===== config.mk =====
export PLATFORM = ihp-sg13g2
export DESIGN_NAME = updown_bounded_counter_flat
export DESIGN_NICKNAME = d
export VERILOG_FILES = /design/src/rtl/updown_bounded_counter_if.sv /design/src/rtl/updown_bounded_counter.sv /design/src/flat_wrapper.sv
export SDC_FILE = /design/constraint.sdc
export NUM_CORES = 1
export LEC_CHECK = 0
export ABC_AREA = 1
export BUFFER_PORTS_ARGS = -buffer_cell sg13g2_buf_2
export CAP_MARGIN = 20
export CORE_MARGIN = 35
export CORE_UTILIZATION = 45
export DETAILED_ROUTE_END_ITERATION = 8
export PLACE_DENSITY = 0.67
export SLEW_MARGIN = 25
export SYNTH_ARGS = -nofsm -noshare
export SYNTH_HDL_FRONTEND = slang
export SYNTH_SLANG_ARGS = --single-unit

===== constraint.sdc =====
create_clock -name clk_i -period 3.4 [get_ports clk_i]
set_clock_uncertainty 0.2 [all_clocks]
set_input_delay 0.51 -clock clk_i [delete_from_list [all_inputs] [get_ports clk_i]]
set_output_delay 0.51 -clock clk_i [all_outputs]
set_load 0.1 [all_outputs]

===== src/rtl/updown_bounded_counter_if.sv =====
// ---------------------------------------------------------------------------
// updown_bounded_counter_if
// Bundles the control, bound and status signals of updown_bounded_counter.
//   master : drives set_i, Din_i, up_i, down_i, step_i, min_i, max_i,
//            sat_mode_i, clear_flags_i; observes every status output.
//   slave  : the counter; receives the controls and drives counter_o,
//            at_max_o, at_min_o, wrap_o, sat_o, over_sticky_o,
//            under_sticky_o, cfg_err_o.
// ---------------------------------------------------------------------------
interface updown_bounded_counter_if #(
    parameter int unsigned width_p      = 4,
    parameter int unsigned step_width_p = 2
);
    logic                    set_i;
    logic [width_p-1:0]      Din_i;
    logic                    up_i;
    logic                    down_i;
    logic [step_width_p-1:0] step_i;
    logic [width_p-1:0]      min_i;
    logic [width_p-1:0]      max_i;
    logic                    sat_mode_i;
    logic                    clear_flags_i;
    logic [width_p-1:0]      counter_o;
    logic                    at_max_o;
    logic                    at_min_o;
    logic                    wrap_o;
    logic                    sat_o;
    logic                    over_sticky_o;
    logic                    under_sticky_o;
    logic                    cfg_err_o;

    modport master (
        output set_i, Din_i, up_i, down_i, step_i, min_i, max_i,
               sat_mode_i, clear_flags_i,
        input  counter_o, at_max_o, at_min_o, wrap_o, sat_o,
               over_sticky_o, under_sticky_o, cfg_err_o
    );

    modport slave (
        input  set_i, Din_i, up_i, down_i, step_i, min_i, max_i,
               sat_mode_i, clear_flags_i,
        output counter_o, at_max_o, at_min_o, wrap_o, sat_o,
               over_sticky_o, under_sticky_o, cfg_err_o
    );
endinterface


===== src/rtl/updown_bounded_counter.sv =====
// ---------------------------------------------------------------------------
// updown_bounded_counter
// Up/down counter with programmable inclusive bounds [min_i, max_i], variable
// step, wrap or saturate behaviour at the bounds, one-cycle wrap/sat pulses
// and sticky over/under crossing flags.
// Ports:
//   clk_i    : clock, all state updates on the posedge
//   reset_i  : synchronous active-high reset (counter <= reset_val_p, flags 0)
//   bus      : updown_bounded_counter_if.slave
//              inputs  set_i, Din_i, up_i, down_i, step_i, min_i, max_i,
//                      sat_mode_i, clear_flags_i
//              outputs counter_o (reg), wrap_o/sat_o (reg pulses),
//                      over_sticky_o/under_sticky_o (reg),
//                      at_max_o/at_min_o/cfg_err_o (combinational)
// ---------------------------------------------------------------------------
module updown_bounded_counter #(
    parameter int unsigned width_p      = 4,
    parameter int unsigned step_width_p = 2,
    parameter int unsigned reset_val_p  = 0
) (
    input  logic                     clk_i,
    input  logic                     reset_i,
    updown_bounded_counter_if.slave  bus
);

    logic [width_p-1:0]        cnt_q,   cnt_d;
    logic                      wrap_q,  wrap_d;
    logic                      sat_q,   sat_d;
    logic                      over_q,  over_d;
    logic                      under_q, under_d;

    logic                      cfg_err;
    logic [width_p:0]          sum;
    logic signed [width_p+1:0] diff;
    logic signed [width_p+1:0] min_s;

    // Load value forced into the legal window.
    function automatic logic [width_p-1:0] clamp_to_bounds(
        input logic [width_p-1:0] val,
        input logic [width_p-1:0] lo,
        input logic [width_p-1:0] hi
    );
        if (val < lo)      return lo;
        else if (val > hi) return hi;
        else               return val;
    endfunction

    assign cfg_err = (bus.min_i > bus.max_i);

    // One extra bit on the sum so a full-range overflow is still seen as > max.
    assign sum   = {1'b0, cnt_q} + {{(width_p+1-step_width_p){1'b0}}, bus.step_i};
    // Two extra bits: one for the sign, one so the zero-extended operands stay positive.
    assign diff  = $signed({2'b00, cnt_q})
                 - $signed({{(width_p+2-step_width_p){1'b0}}, bus.step_i});
    assign min_s = $signed({2'b00, bus.min_i});

    always_comb begin
        cnt_d   = cnt_q;
        wrap_d  = 1'b0;
        sat_d   = 1'b0;
        // A crossing below overrides the clear, so set wins over clear.
        over_d  = over_q  & ~bus.clear_flags_i;
        under_d = under_q & ~bus.clear_flags_i;

        if (!cfg_err) begin
            if (bus.set_i) begin
                cnt_d = clamp_to_bounds(bus.Din_i, bus.min_i, bus.max_i);
            end else if ((bus.up_i != bus.down_i) && (bus.step_i != '0)) begin
                if (bus.up_i) begin
                    if (sum > {1'b0, bus.max_i}) begin
                        over_d = 1'b1;
                        if (bus.sat_mode_i) begin
                            cnt_d = bus.max_i;
                            sat_d = 1'b1;
                        end else begin
                            cnt_d  = bus.min_i;
                            wrap_d = 1'b1;
                        end
                    end else begin
                        cnt_d = sum[width_p-1:0];
                    end
                end else begin
                    if (diff < min_s) begin
                        under_d = 1'b1;
                        if (bus.sat_mode_i) begin
                            cnt_d = bus.min_i;
                            sat_d = 1'b1;
                        end else begin
                            cnt_d  = bus.max_i;
                            wrap_d = 1'b1;
                        end
                    end else begin
                        cnt_d = diff[width_p-1:0];
                    end
                end
            end
        end
    end

    always_ff @(posedge clk_i) begin
        if (reset_i) begin
            cnt_q   <= width_p'(reset_val_p);
            wrap_q  <= 1'b0;
            sat_q   <= 1'b0;
            over_q  <= 1'b0;
            under_q <= 1'b0;
        end else begin
            cnt_q   <= cnt_d;
            wrap_q  <= wrap_d;
            sat_q   <= sat_d;
            over_q  <= over_d;
            under_q <= under_d;
        end
    end

    assign bus.counter_o      = cnt_q;
    assign bus.wrap_o         = wrap_q;
    assign bus.sat_o          = sat_q;
    assign bus.over_sticky_o  = over_q;
    assign bus.under_sticky_o = under_q;
    assign bus.at_max_o       = (cnt_q == bus.max_i);
    assign bus.at_min_o       = (cnt_q == bus.min_i);
    assign bus.cfg_err_o      = cfg_err;

endmodule


===== src/flat_wrapper.sv =====
// flat-port wrapper written by rule: the top's interface ports become plain ports
module updown_bounded_counter_flat 
#(
    parameter int unsigned width_p      = 4,
    parameter int unsigned step_width_p = 2,
    parameter int unsigned reset_val_p  = 0
)
  (clk_i, reset_i, bus_set_i, bus_Din_i, bus_up_i, bus_down_i, bus_step_i, bus_min_i, bus_max_i, bus_sat_mode_i, bus_clear_flags_i, bus_counter_o, bus_at_max_o, bus_at_min_o, bus_wrap_o, bus_sat_o, bus_over_sticky_o, bus_under_sticky_o, bus_cfg_err_o);
  updown_bounded_counter_if #(.width_p(width_p), .step_width_p(step_width_p)) bus_i ();
  input  logic clk_i;
  input  logic reset_i;
  input wire logic [$bits(bus_i.set_i)-1:0] bus_set_i;
  input wire logic [$bits(bus_i.Din_i)-1:0] bus_Din_i;
  input wire logic [$bits(bus_i.up_i)-1:0] bus_up_i;
  input wire logic [$bits(bus_i.down_i)-1:0] bus_down_i;
  input wire logic [$bits(bus_i.step_i)-1:0] bus_step_i;
  input wire logic [$bits(bus_i.min_i)-1:0] bus_min_i;
  input wire logic [$bits(bus_i.max_i)-1:0] bus_max_i;
  input wire logic [$bits(bus_i.sat_mode_i)-1:0] bus_sat_mode_i;
  input wire logic [$bits(bus_i.clear_flags_i)-1:0] bus_clear_flags_i;
  output wire logic [$bits(bus_i.counter_o)-1:0] bus_counter_o;
  output wire logic [$bits(bus_i.at_max_o)-1:0] bus_at_max_o;
  output wire logic [$bits(bus_i.at_min_o)-1:0] bus_at_min_o;
  output wire logic [$bits(bus_i.wrap_o)-1:0] bus_wrap_o;
  output wire logic [$bits(bus_i.sat_o)-1:0] bus_sat_o;
  output wire logic [$bits(bus_i.over_sticky_o)-1:0] bus_over_sticky_o;
  output wire logic [$bits(bus_i.under_sticky_o)-1:0] bus_under_sticky_o;
  output wire logic [$bits(bus_i.cfg_err_o)-1:0] bus_cfg_err_o;
  assign bus_i.set_i = bus_set_i;
  assign bus_i.Din_i = bus_Din_i;
  assign bus_i.up_i = bus_up_i;
  assign bus_i.down_i = bus_down_i;
  assign bus_i.step_i = bus_step_i;
  assign bus_i.min_i = bus_min_i;
  assign bus_i.max_i = bus_max_i;
  assign bus_i.sat_mode_i = bus_sat_mode_i;
  assign bus_i.clear_flags_i = bus_clear_flags_i;
  assign bus_counter_o = bus_i.counter_o;
  assign bus_at_max_o = bus_i.at_max_o;
  assign bus_at_min_o = bus_i.at_min_o;
  assign bus_wrap_o = bus_i.wrap_o;
  assign bus_sat_o = bus_i.sat_o;
  assign bus_over_sticky_o = bus_i.over_sticky_o;
  assign bus_under_sticky_o = bus_i.under_sticky_o;
  assign bus_cfg_err_o = bus_i.cfg_err_o;
  updown_bounded_counter #(.width_p(width_p), .step_width_p(step_width_p), .reset_val_p(reset_val_p)) u_core (.clk_i(clk_i), .reset_i(reset_i), .bus(bus_i));
endmodule

* Yosys cells after proc, flatten, opt, wreduce, memory -nomap -nowiden
Index checks and enable logic that the tools add are counted.
** Storage, ports and cells
- Register bits :: 8
- Logic and storage cells :: 52
- Output and inout bits :: 11
** Cells by class
- Bitwise operators :: 5
- Equal/unequal tests :: 3
- Reductions and logical operators :: 5
- Muxes and demuxes :: 27
- Add/sub/neg operators :: 2
- Magnitude comparators :: 5
** Operator list (number)
- $mux 4 :: 9
- $mux 1 :: 18
- $eq 4x4->1 :: 2
- $gt 4x4->1 :: 2
- $lt 6x5->1 :: 1
- $add 4x2->5 :: 1
- $gt 5x4->1 :: 1
- $sub 4x2->5 :: 1
- $lt 4x4->1 :: 1
- $reduce_bool 2->1 :: 2
- $reduce_or 4->1 :: 1
- $not 1->1 :: 3
- $and 1x1->1 :: 2
- $reduce_and 2->1 :: 1
- $logic_and 1x1->1 :: 1
- $ne 1x1->1 :: 1

* Depth between registers and ports, before layout
Gate-level depths: netlist of run 1.
- Depth in word-level cells :: 7
- Gate-level depth with buffers :: 16
- Depth with buffers taken out :: 15

* Worst setup path after synthesis of run 1
Ideal clock, no wire load.
- Path kind :: reg-to-output
- From :: register u_core.cnt_q[2] (netlist: u_core.bus.counter_o[2])
- To :: output port bus_at_max_o
- Arrival :: 2041 ps
- Setup slack :: 649 ps
- Cell stages (with the launch flop) :: 4
- Required time :: 2690 ps
- Path through :: dfrbpq_1 buf_2 xor2_1 nor4_1
** On the way
- Longest elaborated chain between the ends :: 1
** Ends and longest elaborated chain
- start, declared :: line updown_bounded_counter.sv:26 : logic [width_p-1:0] cnt_q, cnt_d;
- start signal, assigned :: line updown_bounded_counter.sv:102 : cnt_q <= width_p'(reset_val_p);
- start signal, assigned :: line updown_bounded_counter.sv:108 : cnt_q <= cnt_d;
- $eq 4x4->1 :: line updown_bounded_counter.sv:121 : assign bus.at_max_o = (cnt_q == bus.max_i);
- end, declared :: line flat_wrapper.sv:22 : output wire logic [$bits(bus_i.at_max_o)-1:0] bus_at_max_o;
No other way between the ends.

* Worst setup path after layout of run 1
- From :: input port bus_min_i[2]
- To :: output port bus_cfg_err_o
** On the way
- Longest elaborated chain between the ends :: 1
** Ends and longest elaborated chain
- start, declared :: line flat_wrapper.sv:17 : input wire logic [$bits(bus_i.min_i)-1:0] bus_min_i;
- $gt 4x4->1 :: line updown_bounded_counter.sv:48 : assign cfg_err = (bus.min_i > bus.max_i);
- end, declared :: line flat_wrapper.sv:28 : output wire logic [$bits(bus_i.cfg_err_o)-1:0] bus_cfg_err_o;
No other way between the ends.

==> run summary, run 1 <==
most common cell after layout, fill and taps aside - nand2_1
DRT antenna net count - 0
Metal4 global-route usage - 0%
hold wc startpoint - u_core.bus.under_sticky_o$_SDFF_PP0_
r2r endpoint - u_core.bus.counter_o[1]$_SDFFE_PP0P_
initial core utilization - 47.6%
Multi-input gate area - 1650 sq um
TNS Setup - 0 ns
crit start category - input pin
Clock Tree Root - buf_4
Critical Path AT - 1.24 ns
critical path fanouts, max - 7
slew margin rel. - 89.9%
Hold Path Class - flop to flop
H-tree depth - 1
Worst R2R Start - u_core.bus.counter_o[1]$_SDFFE_PP0P_
final hold viol count - 0
Slew Limit Fails - 0
CP Data Required Time - 2.69 ns
LEAKAGE - 142 nW
Die Span X - 141 um
number of port buffers - 31
GR peak layer - Metal2
Sink Count - 8
cts bufs inserted - 3
Yosys top cell by area - dfrbpq_1
max-fanout violation count - 0
post_cts resized - 0
share of cells above drive strength 1 - 24.5%
post-CTS setup buffers - 0
final worst-path cycle share - 57.3%
n_diodes - 0
gpl congestion - 0.484
CTS tree - done
Power per Cell Area - 151 nW/um^2
R2R Setup Slk - 1.57 ns
I/O pins - 32
Max Buffers Root-to-Sink - 2
die area - 20000 sq um
Area growth syn-to-layout - 14.0%
number of max-cap violations - 0
Post-DP HPWL - 5.00 mm
RSZ-0062 raised after global routing - no
cells after synthesis - 220
Metal2 usage - 9.76%
TAP cells - 0
Final setup viols - 0
ranking of synthesized cells by area - dfrbpq_1 17%, nand2_1 12%, inv_1 7.8%, a21oi_1 7.5%, o21ai_1 7.1%
Layout Nets - 280
via count - 1396
Core ar. - 4830 sq um
outcome - finished, final reports clean
post-synthesis sequential area ratio - 17.0%
post-DR vias/cell - 5.43
VDD IR max - 0.000749 V
worst slew pin tran - 0.252 ns
WHS Path Cells - 2
Clk Latency, worst-skew pair - 0.16 ns
Avg Inst Size Synth - 10.4 sq um
Metal3 Use GR - 6.27%
Yosys cell types - 28
Reg clk slew, reported paths - 0.03 ns
most frequent cells in the layout - 38 x nand2_1, 33 x inv_1, 31 x buf_2
Worst R2R Path Depth - 14
area fraction of the dominant cell type after synthesis - 17.0%
vias in the first global route - 1439
YS warnings - 1
fill cell count - 330
WHS Endpoint - u_core.bus.under_sticky_o$_SDFF_PP0_
WL per Instance - 22.7 um
DR pass1 iterations - 4
final worst path period need - 1.95 ns
Starting DRT DRC Count - 62
Row Count - 18
fmax - 0.513 GHz
Setup CP Type - input pin to output port
# hold bufs at CTS - 0
number of remaining DRC errors - 0
FF/Latch Area - 392 sq um
Tot GR Track Use - 3.91%
final wirelength - 5.84 mm
pin count of the biggest net entering global routing - 9
Worst Setup End Kind - output port
total gr overflow - 0
Die Ht - 141 um
first-pass GRT wire length - 8.93 mm
final hold slack - 0.101 ns
number of antenna violations at the first check in global routing - 0
area of the mapped netlist - 2300 sq um
Yosys reg bits - 8
## layout make-up
type,count,share of cell area (%)
tie,8,2.22
timing repair buffer,32,11.0
inverter,34,7.13
clock buffer,3,1.66
multi-input combinational,172,63.0
sequential,8,15.0
## report_power, final
group	switching (mW)	internal (mW)
registers	0.00889	0.136
clock network	0.0205	0.0322
logic	0.132	0.0656
## layer usage
layer	wire length, um	share of wire (%)
Metal2	3230	55
Metal3	2520	43
Metal4	82	1.4
Metal5	0	0
## metrics by stage
step / setup WS, ns / utilization [%] / instance area, sq um / power [mW] / instances
finish: 1.45 / 54.2 / 2620 / 0.395 / 257
global route: 1.37 / 54.2 / 2620 / 0.419 / 257
CTS: 1.46 / 54.2 / 2620 / 0.397 / 257
detailed placement: 1.34 / 53.3 / 2580 / 0.343 / 254
global placement: 1.39 / 53.3 / 2580 / 0.341 / 254
floorplan: 0.649 / - / 2350 / 0.299 / 227
## cells by family (layout without fill, tap and decap cells)
group | after synthesis | after routing | synth area share [%]
AND/OR/NAND/NOR | 112 | 112 | 43.3
AO/OA/AOI/OAI | 45 | 45 | 19.1
buffers and inverters | 39 | 69 | 10.8
XOR/XNOR | 15 | 15 | 9.47
flip-flops | 8 | 8 | 17.0
other | 1 | 8 | 0.316
## synthesized netlist by cell type
cell type,n
tiehi,1
buf_1,2
nor2b_1,6
and2_1,2
nand3_1,16
inv_2,1
xnor2_1,5
inv_1,33
nand2b_2,2
nor4_1,3
buf_2,1
o21ai_1,18
nand2_2,14
nand4_1,1
a22oi_1,3
a21oi_2,4
nand2b_1,5
xor2_1,10
dfrbpq_1,8
nor3_1,2
nand2_1,38
buf_8,1
a21o_1,1
nor2_1,15
buf_4,1
a21oi_1,19
nor2_2,5
nor3_2,3
## registers in the layout (all words and copies together), names as in the netlist
signal,count
u_core.bus.counter_o,4
u_core.bus.over_sticky_o,1
u_core.bus.sat_o,1
u_core.bus.under_sticky_o,1
u_core.bus.wrap_o,1
## critical path: stages
cell	delay, ns
buf_2	0.11
inv_1	0.09
a22oi_1	0.10
o21ai_1	0.06
a22oi_1	0.12
buf_2	0.26
## how the worst max path moves through the flow
stage | start | endpoint | slack (ns) | depth (start not counted)
6_report | bus_min_i[2] | bus_cfg_err_o | 1.45 | 6
2_1_floorplan | u_core.bus.counter_o[2]$_SDFFE_PP0P_ | bus_at_max_o | 0.65 | 3
3_3_place_gp | bus_step_i[0] | u_core.bus.counter_o[3]$_SDFFE_PP0P_ | 1.39 | 13
4_1_cts | bus_max_i[2] | bus_cfg_err_o | 1.46 | 5
3_5_place_dp | bus_step_i[0] | u_core.bus.counter_o[1]$_SDFFE_PP0P_ | 1.34 | 14
5_1_grt | bus_max_i[2] | u_core.bus.counter_o[1]$_SDFFE_PP0P_ | 1.37 | 14
Power figures use the tool's default switching activity.
==> inputs of run 2 (changes only) <==
--- a/config.mk
+++ b/config.mk
@@ -11,7 +11,7 @@
 export CORE_MARGIN = 35
 export CORE_UTILIZATION = 45
 export DETAILED_ROUTE_END_ITERATION = 8
-export PLACE_DENSITY = 0.67
+export PLACE_DENSITY = 0.69
 export SLEW_MARGIN = 25
 export SYNTH_ARGS = -nofsm -noshare
 export SYNTH_HDL_FRONTEND = slang
==> constraint.sdc (replaced) <==
create_clock -name clk_i -period 1.6 [get_ports clk_i]
set_clock_uncertainty 0.2 [all_clocks]
set_input_delay 0.24 -clock clk_i [delete_from_list [all_inputs] [get_ports clk_i]]
set_output_delay 0.24 -clock clk_i [all_outputs]
set_load 0.1 [all_outputs]
==> run 2 against run 1 <==
Compared with the run above: the flow now finishes with violations (negative setup slack); worst hold slack got worse by 0.021 ns; wire length up 7.7%; utilization rose by 9.6 points; sequential power up 110%; first-iteration DRC count rose by 34%; global-route usage is 0.22 points higher; flip-flop and latch count stayed put; clock power grew 130%; design area up 18%; critical endpoint is now u_core.bus.counter_o[3]$_SDFFE_PP0P_; largest cell class unchanged.
==> run summary, run 2 (synthesized netlist as in run 1, its figures left out) <==
number of antenna violations at the first check in global routing - 0 (unchanged)
DR pass1 iterations - 4 (unchanged)
Hold Path Class - input pin to flop (was flop to flop)
LEAKAGE - 117 nW (was 142 nW)
worst slew pin tran - 0.230 ns (was 0.252 ns)
Max Buffers Root-to-Sink - 2 (unchanged)
final wirelength - 6.29 mm (was 5.84 mm)
final worst slack - -0.0585 ns (was 1.45 ns)
critical path fanouts, max - 5 (was 7)
Area growth syn-to-layout - 34.3% (was 14.0%)
number of remaining DRC errors - 0 (unchanged)
Worst Setup End Kind - flop (was output port)
WHS Path Cells - 4 (was 2)
Post-DP HPWL - 5.38 mm (was 5.00 mm)
Metal4 WL post-DR - 105 um (was 82 um)
Setup CP Type - flop to flop (was input pin to output port)
routed wl Metal3 - 2.68 mm (was 2.52 mm)
total gr overflow - 0 (unchanged)
final hold slack - 0.0799 ns (was 0.101 ns)
I/O pins - 32 (unchanged)
post-DR vias/cell - 5.06 (was 5.43)
number of max-cap violations - 0 (unchanged)
Layout Nets - 332 (was 280)
Row Count - 18 (unchanged)
n_diodes - 0 (unchanged)
Core ar. - 4830 sq um (unchanged)
Metal2 usage - 10.1% (was 9.76%)
critical-path cell list - xnor2_1 > nand2_2 > nand2_2 > nor2_2 > nor2_2 > inv_1 > o21ai_1 > nand2_2 > nand2_2 > nand2_2 > nand2_2 > nand3_1 > nand2_1 > a21oi_2 (was buf_2 > inv_1 > a22oi_1 > o21ai_1 > a22oi_1 > buf_2)
share of cells above drive strength 1 - 25.8% (was 24.5%)
Clk Latency, worst-skew pair - 0.16 ns (about the same)
RSZ-0062 raised after global routing - yes (was no)
slew margin rel. - 90.8% (was 89.9%)
final worst-path cycle share - 104%
failing checks - negative setup slack
CTS tree - done (unchanged)
number of port buffers - 31 (unchanged)
TAP cells - 0 (unchanged)
Die Span X - 141 um (unchanged)
Power per Cell Area - 304 nW/um^2 (was 151 nW/um^2)
Slew Limit Fails - 0 (unchanged)
WL Metal2 - 3.50 mm (was 3.23 mm)
die area - 20000 sq um (unchanged)
gpl congestion - 0.488 (was 0.484)
Starting DRT DRC Count - 83 (was 62)
H-tree depth - 1 (unchanged)
fmax - 0.603 GHz
Sink Count - 8 (unchanged)
Tot GR Track Use - 4.13% (was 3.91%)
first-pass GRT wire length - 9.50 mm (was 8.93 mm)
most common cell after layout, fill and taps aside - buf_1 (was nand2_1)
Worst path depth - 14 (was 6)
Tot Pwr - 0.938 mW (was 0.395 mW)
Buf+Inv Stages, Crit Path - 1 (was 3)
Metal3 Use GR - 6.80% (was 6.27%)
pin count of the biggest net entering global routing - 9 (unchanged)
final worst path period need - 1.66 ns
vias in the first global route - 1593 (was 1439)
slowest cell on the critical path - dfrbpq_2 (was buf_2)
number of flip-flops under the largest register name - 4 (unchanged)
GR peak layer - Metal2 (unchanged)
cts bufs inserted - 3 (unchanged)
via count - 1568 (was 1396)
most frequent cells in the layout - 48 x buf_1, 37 x nand2_1, 35 x buf_2 (was 38 x nand2_1, 33 x inv_1, 31 x buf_2)
Critical Path AT - 1.50 ns (was 1.24 ns)
crit start category - flop (was input pin)
VDD IR max - 0.00263 V (was 0.000749 V)
final hold viol count - 0 (unchanged)
Reg clk slew, reported paths - 0.04 ns (was 0.03 ns)
outcome - finished with violations (was finished, final reports clean)
DRT antenna net count - 0 (unchanged)
most used cell, CP - nand2_2
Clock Tree Root - buf_4 (unchanged)
CP Data Required Time - 1.44 ns (was 2.69 ns)
max-fanout violation count - 0 (unchanged)
Final setup viols - 6 (was 0)
initial core utilization - 47.6% (unchanged)
Worst R2R Path Depth - 14 (unchanged)
delay of the slowest critical-path stage - 0.22 ns (was 0.26 ns)
family with the most delay on the worst path - simple AND/OR/NAND/NOR gates (was buffers and inverters)
Die Ht - 141 um (unchanged)
WL per Instance - 20.3 um (was 22.7 um)
Metal4 global-route usage - 0% (unchanged)
[run 2: final timing paths]
check | startpoint | end | slack [ns]
worst max-delay path | u_core.bus.counter_o[1]$_SDFFE_PP0P_ | u_core.bus.counter_o[3]$_SDFFE_PP0P_ | -0.06
worst min-delay path | bus_clear_flags_i | u_core.bus.under_sticky_o$_SDFF_PP0_ | 0.08
worst max register to register | u_core.bus.counter_o[1]$_SDFFE_PP0P_ | u_core.bus.counter_o[3]$_SDFFE_PP0P_ | -0.06
worst min register to register | u_core.bus.under_sticky_o$_SDFF_PP0_ | u_core.bus.under_sticky_o$_SDFF_PP0_ | 0.10
[run 2: final cells by class]
| type | instances | area, sq um |
|---|---|---|
| Tie cell | 8 | 58.1 |
| Inverter | 34 | 191 |
| Timing Repair Buffer | 84 | 699 |
| Sequential cell | 8 | 399 |
| Clock buffer | 4 | 50.8 |
| Fill cell | 310 | 1750 |
| Multi-Input combinational cell | 172 | 1690 |
[run 2: routing by layer]
metal   share of wire, %  up-vias
Metal1                 -      884
Metal2                56      659
Metal3                43       25
Metal4               1.7        0
Metal5                 0        -
[run 2: power breakdown]
group / internal [mW] / total [mW] / switching, mW
combinational: 0.197 / 0.510 / 0.313
sequential: 0.292 / 0.306 / 0.0139
clock: 0.0755 / 0.122 / 0.0467
total: 0.565 / 0.938 / 0.373
[run 2: metrics by stage]
step / setup TNS [ns] / util [%] / std cells / setup WS (ns) / instance area [sq um]
after floorplan: -2.02 / - / 227 / -0.347 / 2430
after global placement: -0.541 / 61.0 / 298 / -0.142 / 2950
after detailed placement: -0.574 / 61.0 / 298 / -0.146 / 2950
after CTS: -0.138 / 63.3 / 307 / -0.0396 / 3060
after global routing: -1.02 / 63.9 / 310 / -0.193 / 3090
final: -0.210 / 63.9 / 310 / -0.0585 / 3090
[run 2: repair_timing]
item,4_1_cts,5_1_grt
setup buffers,4,3
endpoints found under the setup margin,4,7
resized for setup,3,1
hold endpoints to repair,2,0
hold buffers,1,0
pin swaps,5,14
[run 2: tightest hold or removal path, stage by stage]
cell	delay, ns
buf_2	0.05
inv_1	0.03
nand2_1	0.03
a21oi_1	0.06
==> inputs of run 3 (changes only) <==
==> constraint.sdc (replaced) <==
create_clock -name clk_i -period 1.4 [get_ports clk_i]
set_clock_uncertainty 0.2 [all_clocks]
set_input_delay 0.21 -clock clk_i [delete_from_list [all_inputs] [get_ports clk_i]]
set_output_delay 0.21 -clock clk_i [all_outputs]
set_load 0.1 [all_outputs]
==> run 3 against run 2 <==
Compared with the run above: critical path depth grew 3; worst hold slack worse by 0.030 ns; clock power increased by 11%; final cell count up 11%; sequential power grew 13%; the flow still finishes with violations (negative setup slack); design area up 14%; die area is the same; critical endpoint unchanged; first-iteration DRC count is 24% lower; power up 24%; global-route usage increased by 0.30 points.
==> run summary, run 3 (synthesized netlist as in run 1, its figures left out) <==
outcome - finished with violations (unchanged)
failing checks - negative setup slack (unchanged)
TAP cells - 0 (unchanged)
fill cell count - 274 (was 310)
Power per Cell Area - 331 nW/um^2 (was 304 nW/um^2)
H-tree depth - 1 (unchanged)
final wirelength - 6.80 mm (was 6.29 mm)
Finished Cell Area - 3510 sq um (was 3090 sq um)
Clk Latency, worst-skew pair - 0.16 ns (about the same)
die area - 20000 sq um (unchanged)
Row Count - 18 (unchanged)
post-DR vias/cell - 5.08 (was 5.06)
max-fanout violation count - 0 (unchanged)
initial core utilization - 47.6% (unchanged)
Worst R2R Start - u_core.bus.counter_o[1]$_SDFFE_PP0P_ (unchanged)
number of antenna violations at the first check in global routing - 0 (unchanged)
Worst Setup End Kind - flop (unchanged)
RSZ-0062 raised after global routing - yes (unchanged)
final worst slack - -0.244 ns (was -0.0585 ns)
pin count of the biggest net entering global routing - 9 (unchanged)
share of cells above drive strength 1 - 28.9% (was 25.8%)
worst slew pin tran - 0.225 ns (was 0.230 ns)
LEAKAGE - 103 nW (was 117 nW)
DR pass1 iterations - 4 (unchanged)
CP Data Required Time - 1.24 ns (was 1.44 ns)
most used cell, CP - nand2_2 (unchanged)
Tot Pwr - 1.16 mW (was 0.938 mW)
hold wc startpoint - bus_clear_flags_i (unchanged)
critical path fanouts, max - 5 (unchanged)
CTS tree - done (unchanged)
Setup CP Type - flop to flop (unchanged)
critical-path cell list - nor2_2 > o21ai_1 > buf_2 > buf_1 > inv_2 > nand2_2 > nand3_1 > nand2_1 > a21oi_2 > nand2_2 > buf_1 > nand2_2 > nand2_2 > nand2_2 > nand3_1 > nand2_1 > a21oi_2 (was xnor2_1 > nand2_2 > nand2_2 > nor2_2 > nor2_2 > inv_1 > o21ai_1 > nand2_2 > nand2_2 > nand2_2 > nand2_2 > nand3_1 > nand2_1 > a21oi_2)
VDD IR max - 0.00307 V (was 0.00263 V)
total gr overflow - 0 (unchanged)
WL per Instance - 19.8 um (was 20.3 um)
cts bufs inserted - 3 (unchanged)
CP startpoint - u_core.bus.counter_o[1]$_SDFFE_PP0P_ (unchanged)
I/O pins - 32 (unchanged)
Core ar. - 4830 sq um (unchanged)
most frequent cells in the layout - 69 x buf_1, 42 x buf_2, 33 x nand2_1 (was 48 x buf_1, 37 x nand2_1, 35 x buf_2)
Layout Nets - 365 (was 332)
Area growth syn-to-layout - 52.9% (was 34.3%)
Hold Path Class - input pin to flop (unchanged)
Tot GR Track Use - 4.43% (was 4.13%)
slew margin rel. - 91.0% (was 90.8%)
final worst path period need - 1.64 ns (was 1.66 ns)
Placed Instance Area - 3200 sq um (was 2950 sq um)
first-pass GRT wire length - 10.3 mm (was 9.50 mm)
final worst-path cycle share - 117% (was 104%)
Critical Path AT - 1.49 ns (was 1.50 ns)
most common cell after layout, fill and taps aside - buf_1 (unchanged)
n_diodes - 0 (unchanged)
number of port buffers - 31 (unchanged)
Max Buffers Root-to-Sink - 2 (unchanged)
number of remaining DRC errors - 0 (unchanged)
gpl congestion - 0.488 (about the same)
DRT antenna net count - 0 (unchanged)
slowest cell on the critical path - dfrbpq_2 (unchanged)
Post-DP HPWL - 5.49 mm (was 5.38 mm)
Die Span X - 141 um (unchanged)
final hold viol count - 0 (unchanged)
Final setup viols - 9 (was 6)
Reg clk slew, reported paths - 0.04 ns (about the same)
number of max-cap violations - 0 (unchanged)
crit start category - flop (unchanged)
Sink Count - 8 (unchanged)
Starting DRT DRC Count - 63 (was 83)
Die Ht - 141 um (unchanged)
number of flip-flops under the largest register name - 4 (unchanged)
vias in the first global route - 1751 (was 1593)
via count - 1741 (was 1568)
TNS Setup - -1.40 ns (was -0.210 ns)
Clock Tree Root - buf_4 (unchanged)
Slew Limit Fails - 0 (unchanged)
delay of the slowest critical-path stage - 0.21 ns (was 0.22 ns)
fmax - 0.608 GHz (was 0.603 GHz)
==> run 3: layout make-up <==
class	instances	area [sq um]	area share (%)
Clock buffer	4	50.8	1.45
Sequential cell	8	399	11.4
Multi-Input combinational cell	172	1720	48.8
Tie cell	8	58.1	1.65
Inverter	34	192	5.47
Timing Repair Buffer	117	1100	31.2
==> run 3: worst max-delay path: cells and delay by family, from the launching register on <==
kind | cells | cell delay (ns)
simple gates | 10 | 0.61
buf+inv | 4 | 0.30
compound gates | 3 | 0.21
flops | 1 | 0.21
==> run 3: report_power, final <==
part	total, mW	internal (mW)	switching [mW]
clock	0.136	0.0862	0.0497
combinational	0.683	0.294	0.389
sequential	0.346	0.334	0.0118
==> run 3: what timing repair did <==
| item | in CTS | in global routing |
|---|---|---|
| pin swaps | 11 | 11 |
| endpoints found under the setup margin | 10 | 11 |
| setup buffers | 15 | 3 |
| resized for setup | 6 | 14 |
| hold buffers | 1 | 0 |
| hold endpoints to repair | 2 | 0 |
==> run 3: worst paths after layout <==
kind | to | slack (ns) | cells after the start
worst max-delay path | u_core.bus.counter_o[3]$_SDFFE_PP0P_ | -0.24 | 17
worst min-delay path | u_core.bus.over_sticky_o$_SDFF_PP0_ | 0.05 | 4
worst min register to register | u_core.bus.over_sticky_o$_SDFF_PP0_ | 0.10 | 2
worst max register to register | u_core.bus.counter_o[3]$_SDFFE_PP0P_ | -0.24 | 17
==> run 3: metrics by stage <==
stage          setup slack (ns)  std cells  utilization, %  hold slack [ns]
5_1_grt                  -0.372        343            72.7           0.0659
6_report                 -0.244        343            72.7           0.0500
4_1_cts                  -0.196        344            70.3           0.0499
3_3_place_gp             -0.272        324            66.2           0.0918
2_1_floorplan            -0.517        227               -           0.0627
3_5_place_dp             -0.298        324            66.2           0.0954
==> run 3: metal layers <==
| layer | vias up | routed length, um | GRT usage (%) |
|---|---|---|---|
| Metal1 | 945 | - | - |
| Metal2 | 738 | 3690 | 11.2 |
| Metal3 | 58 | 2760 | 6.94 |
| Metal4 | 0 | 348 | 0 |
| Metal5 | - | 0 | 0 |
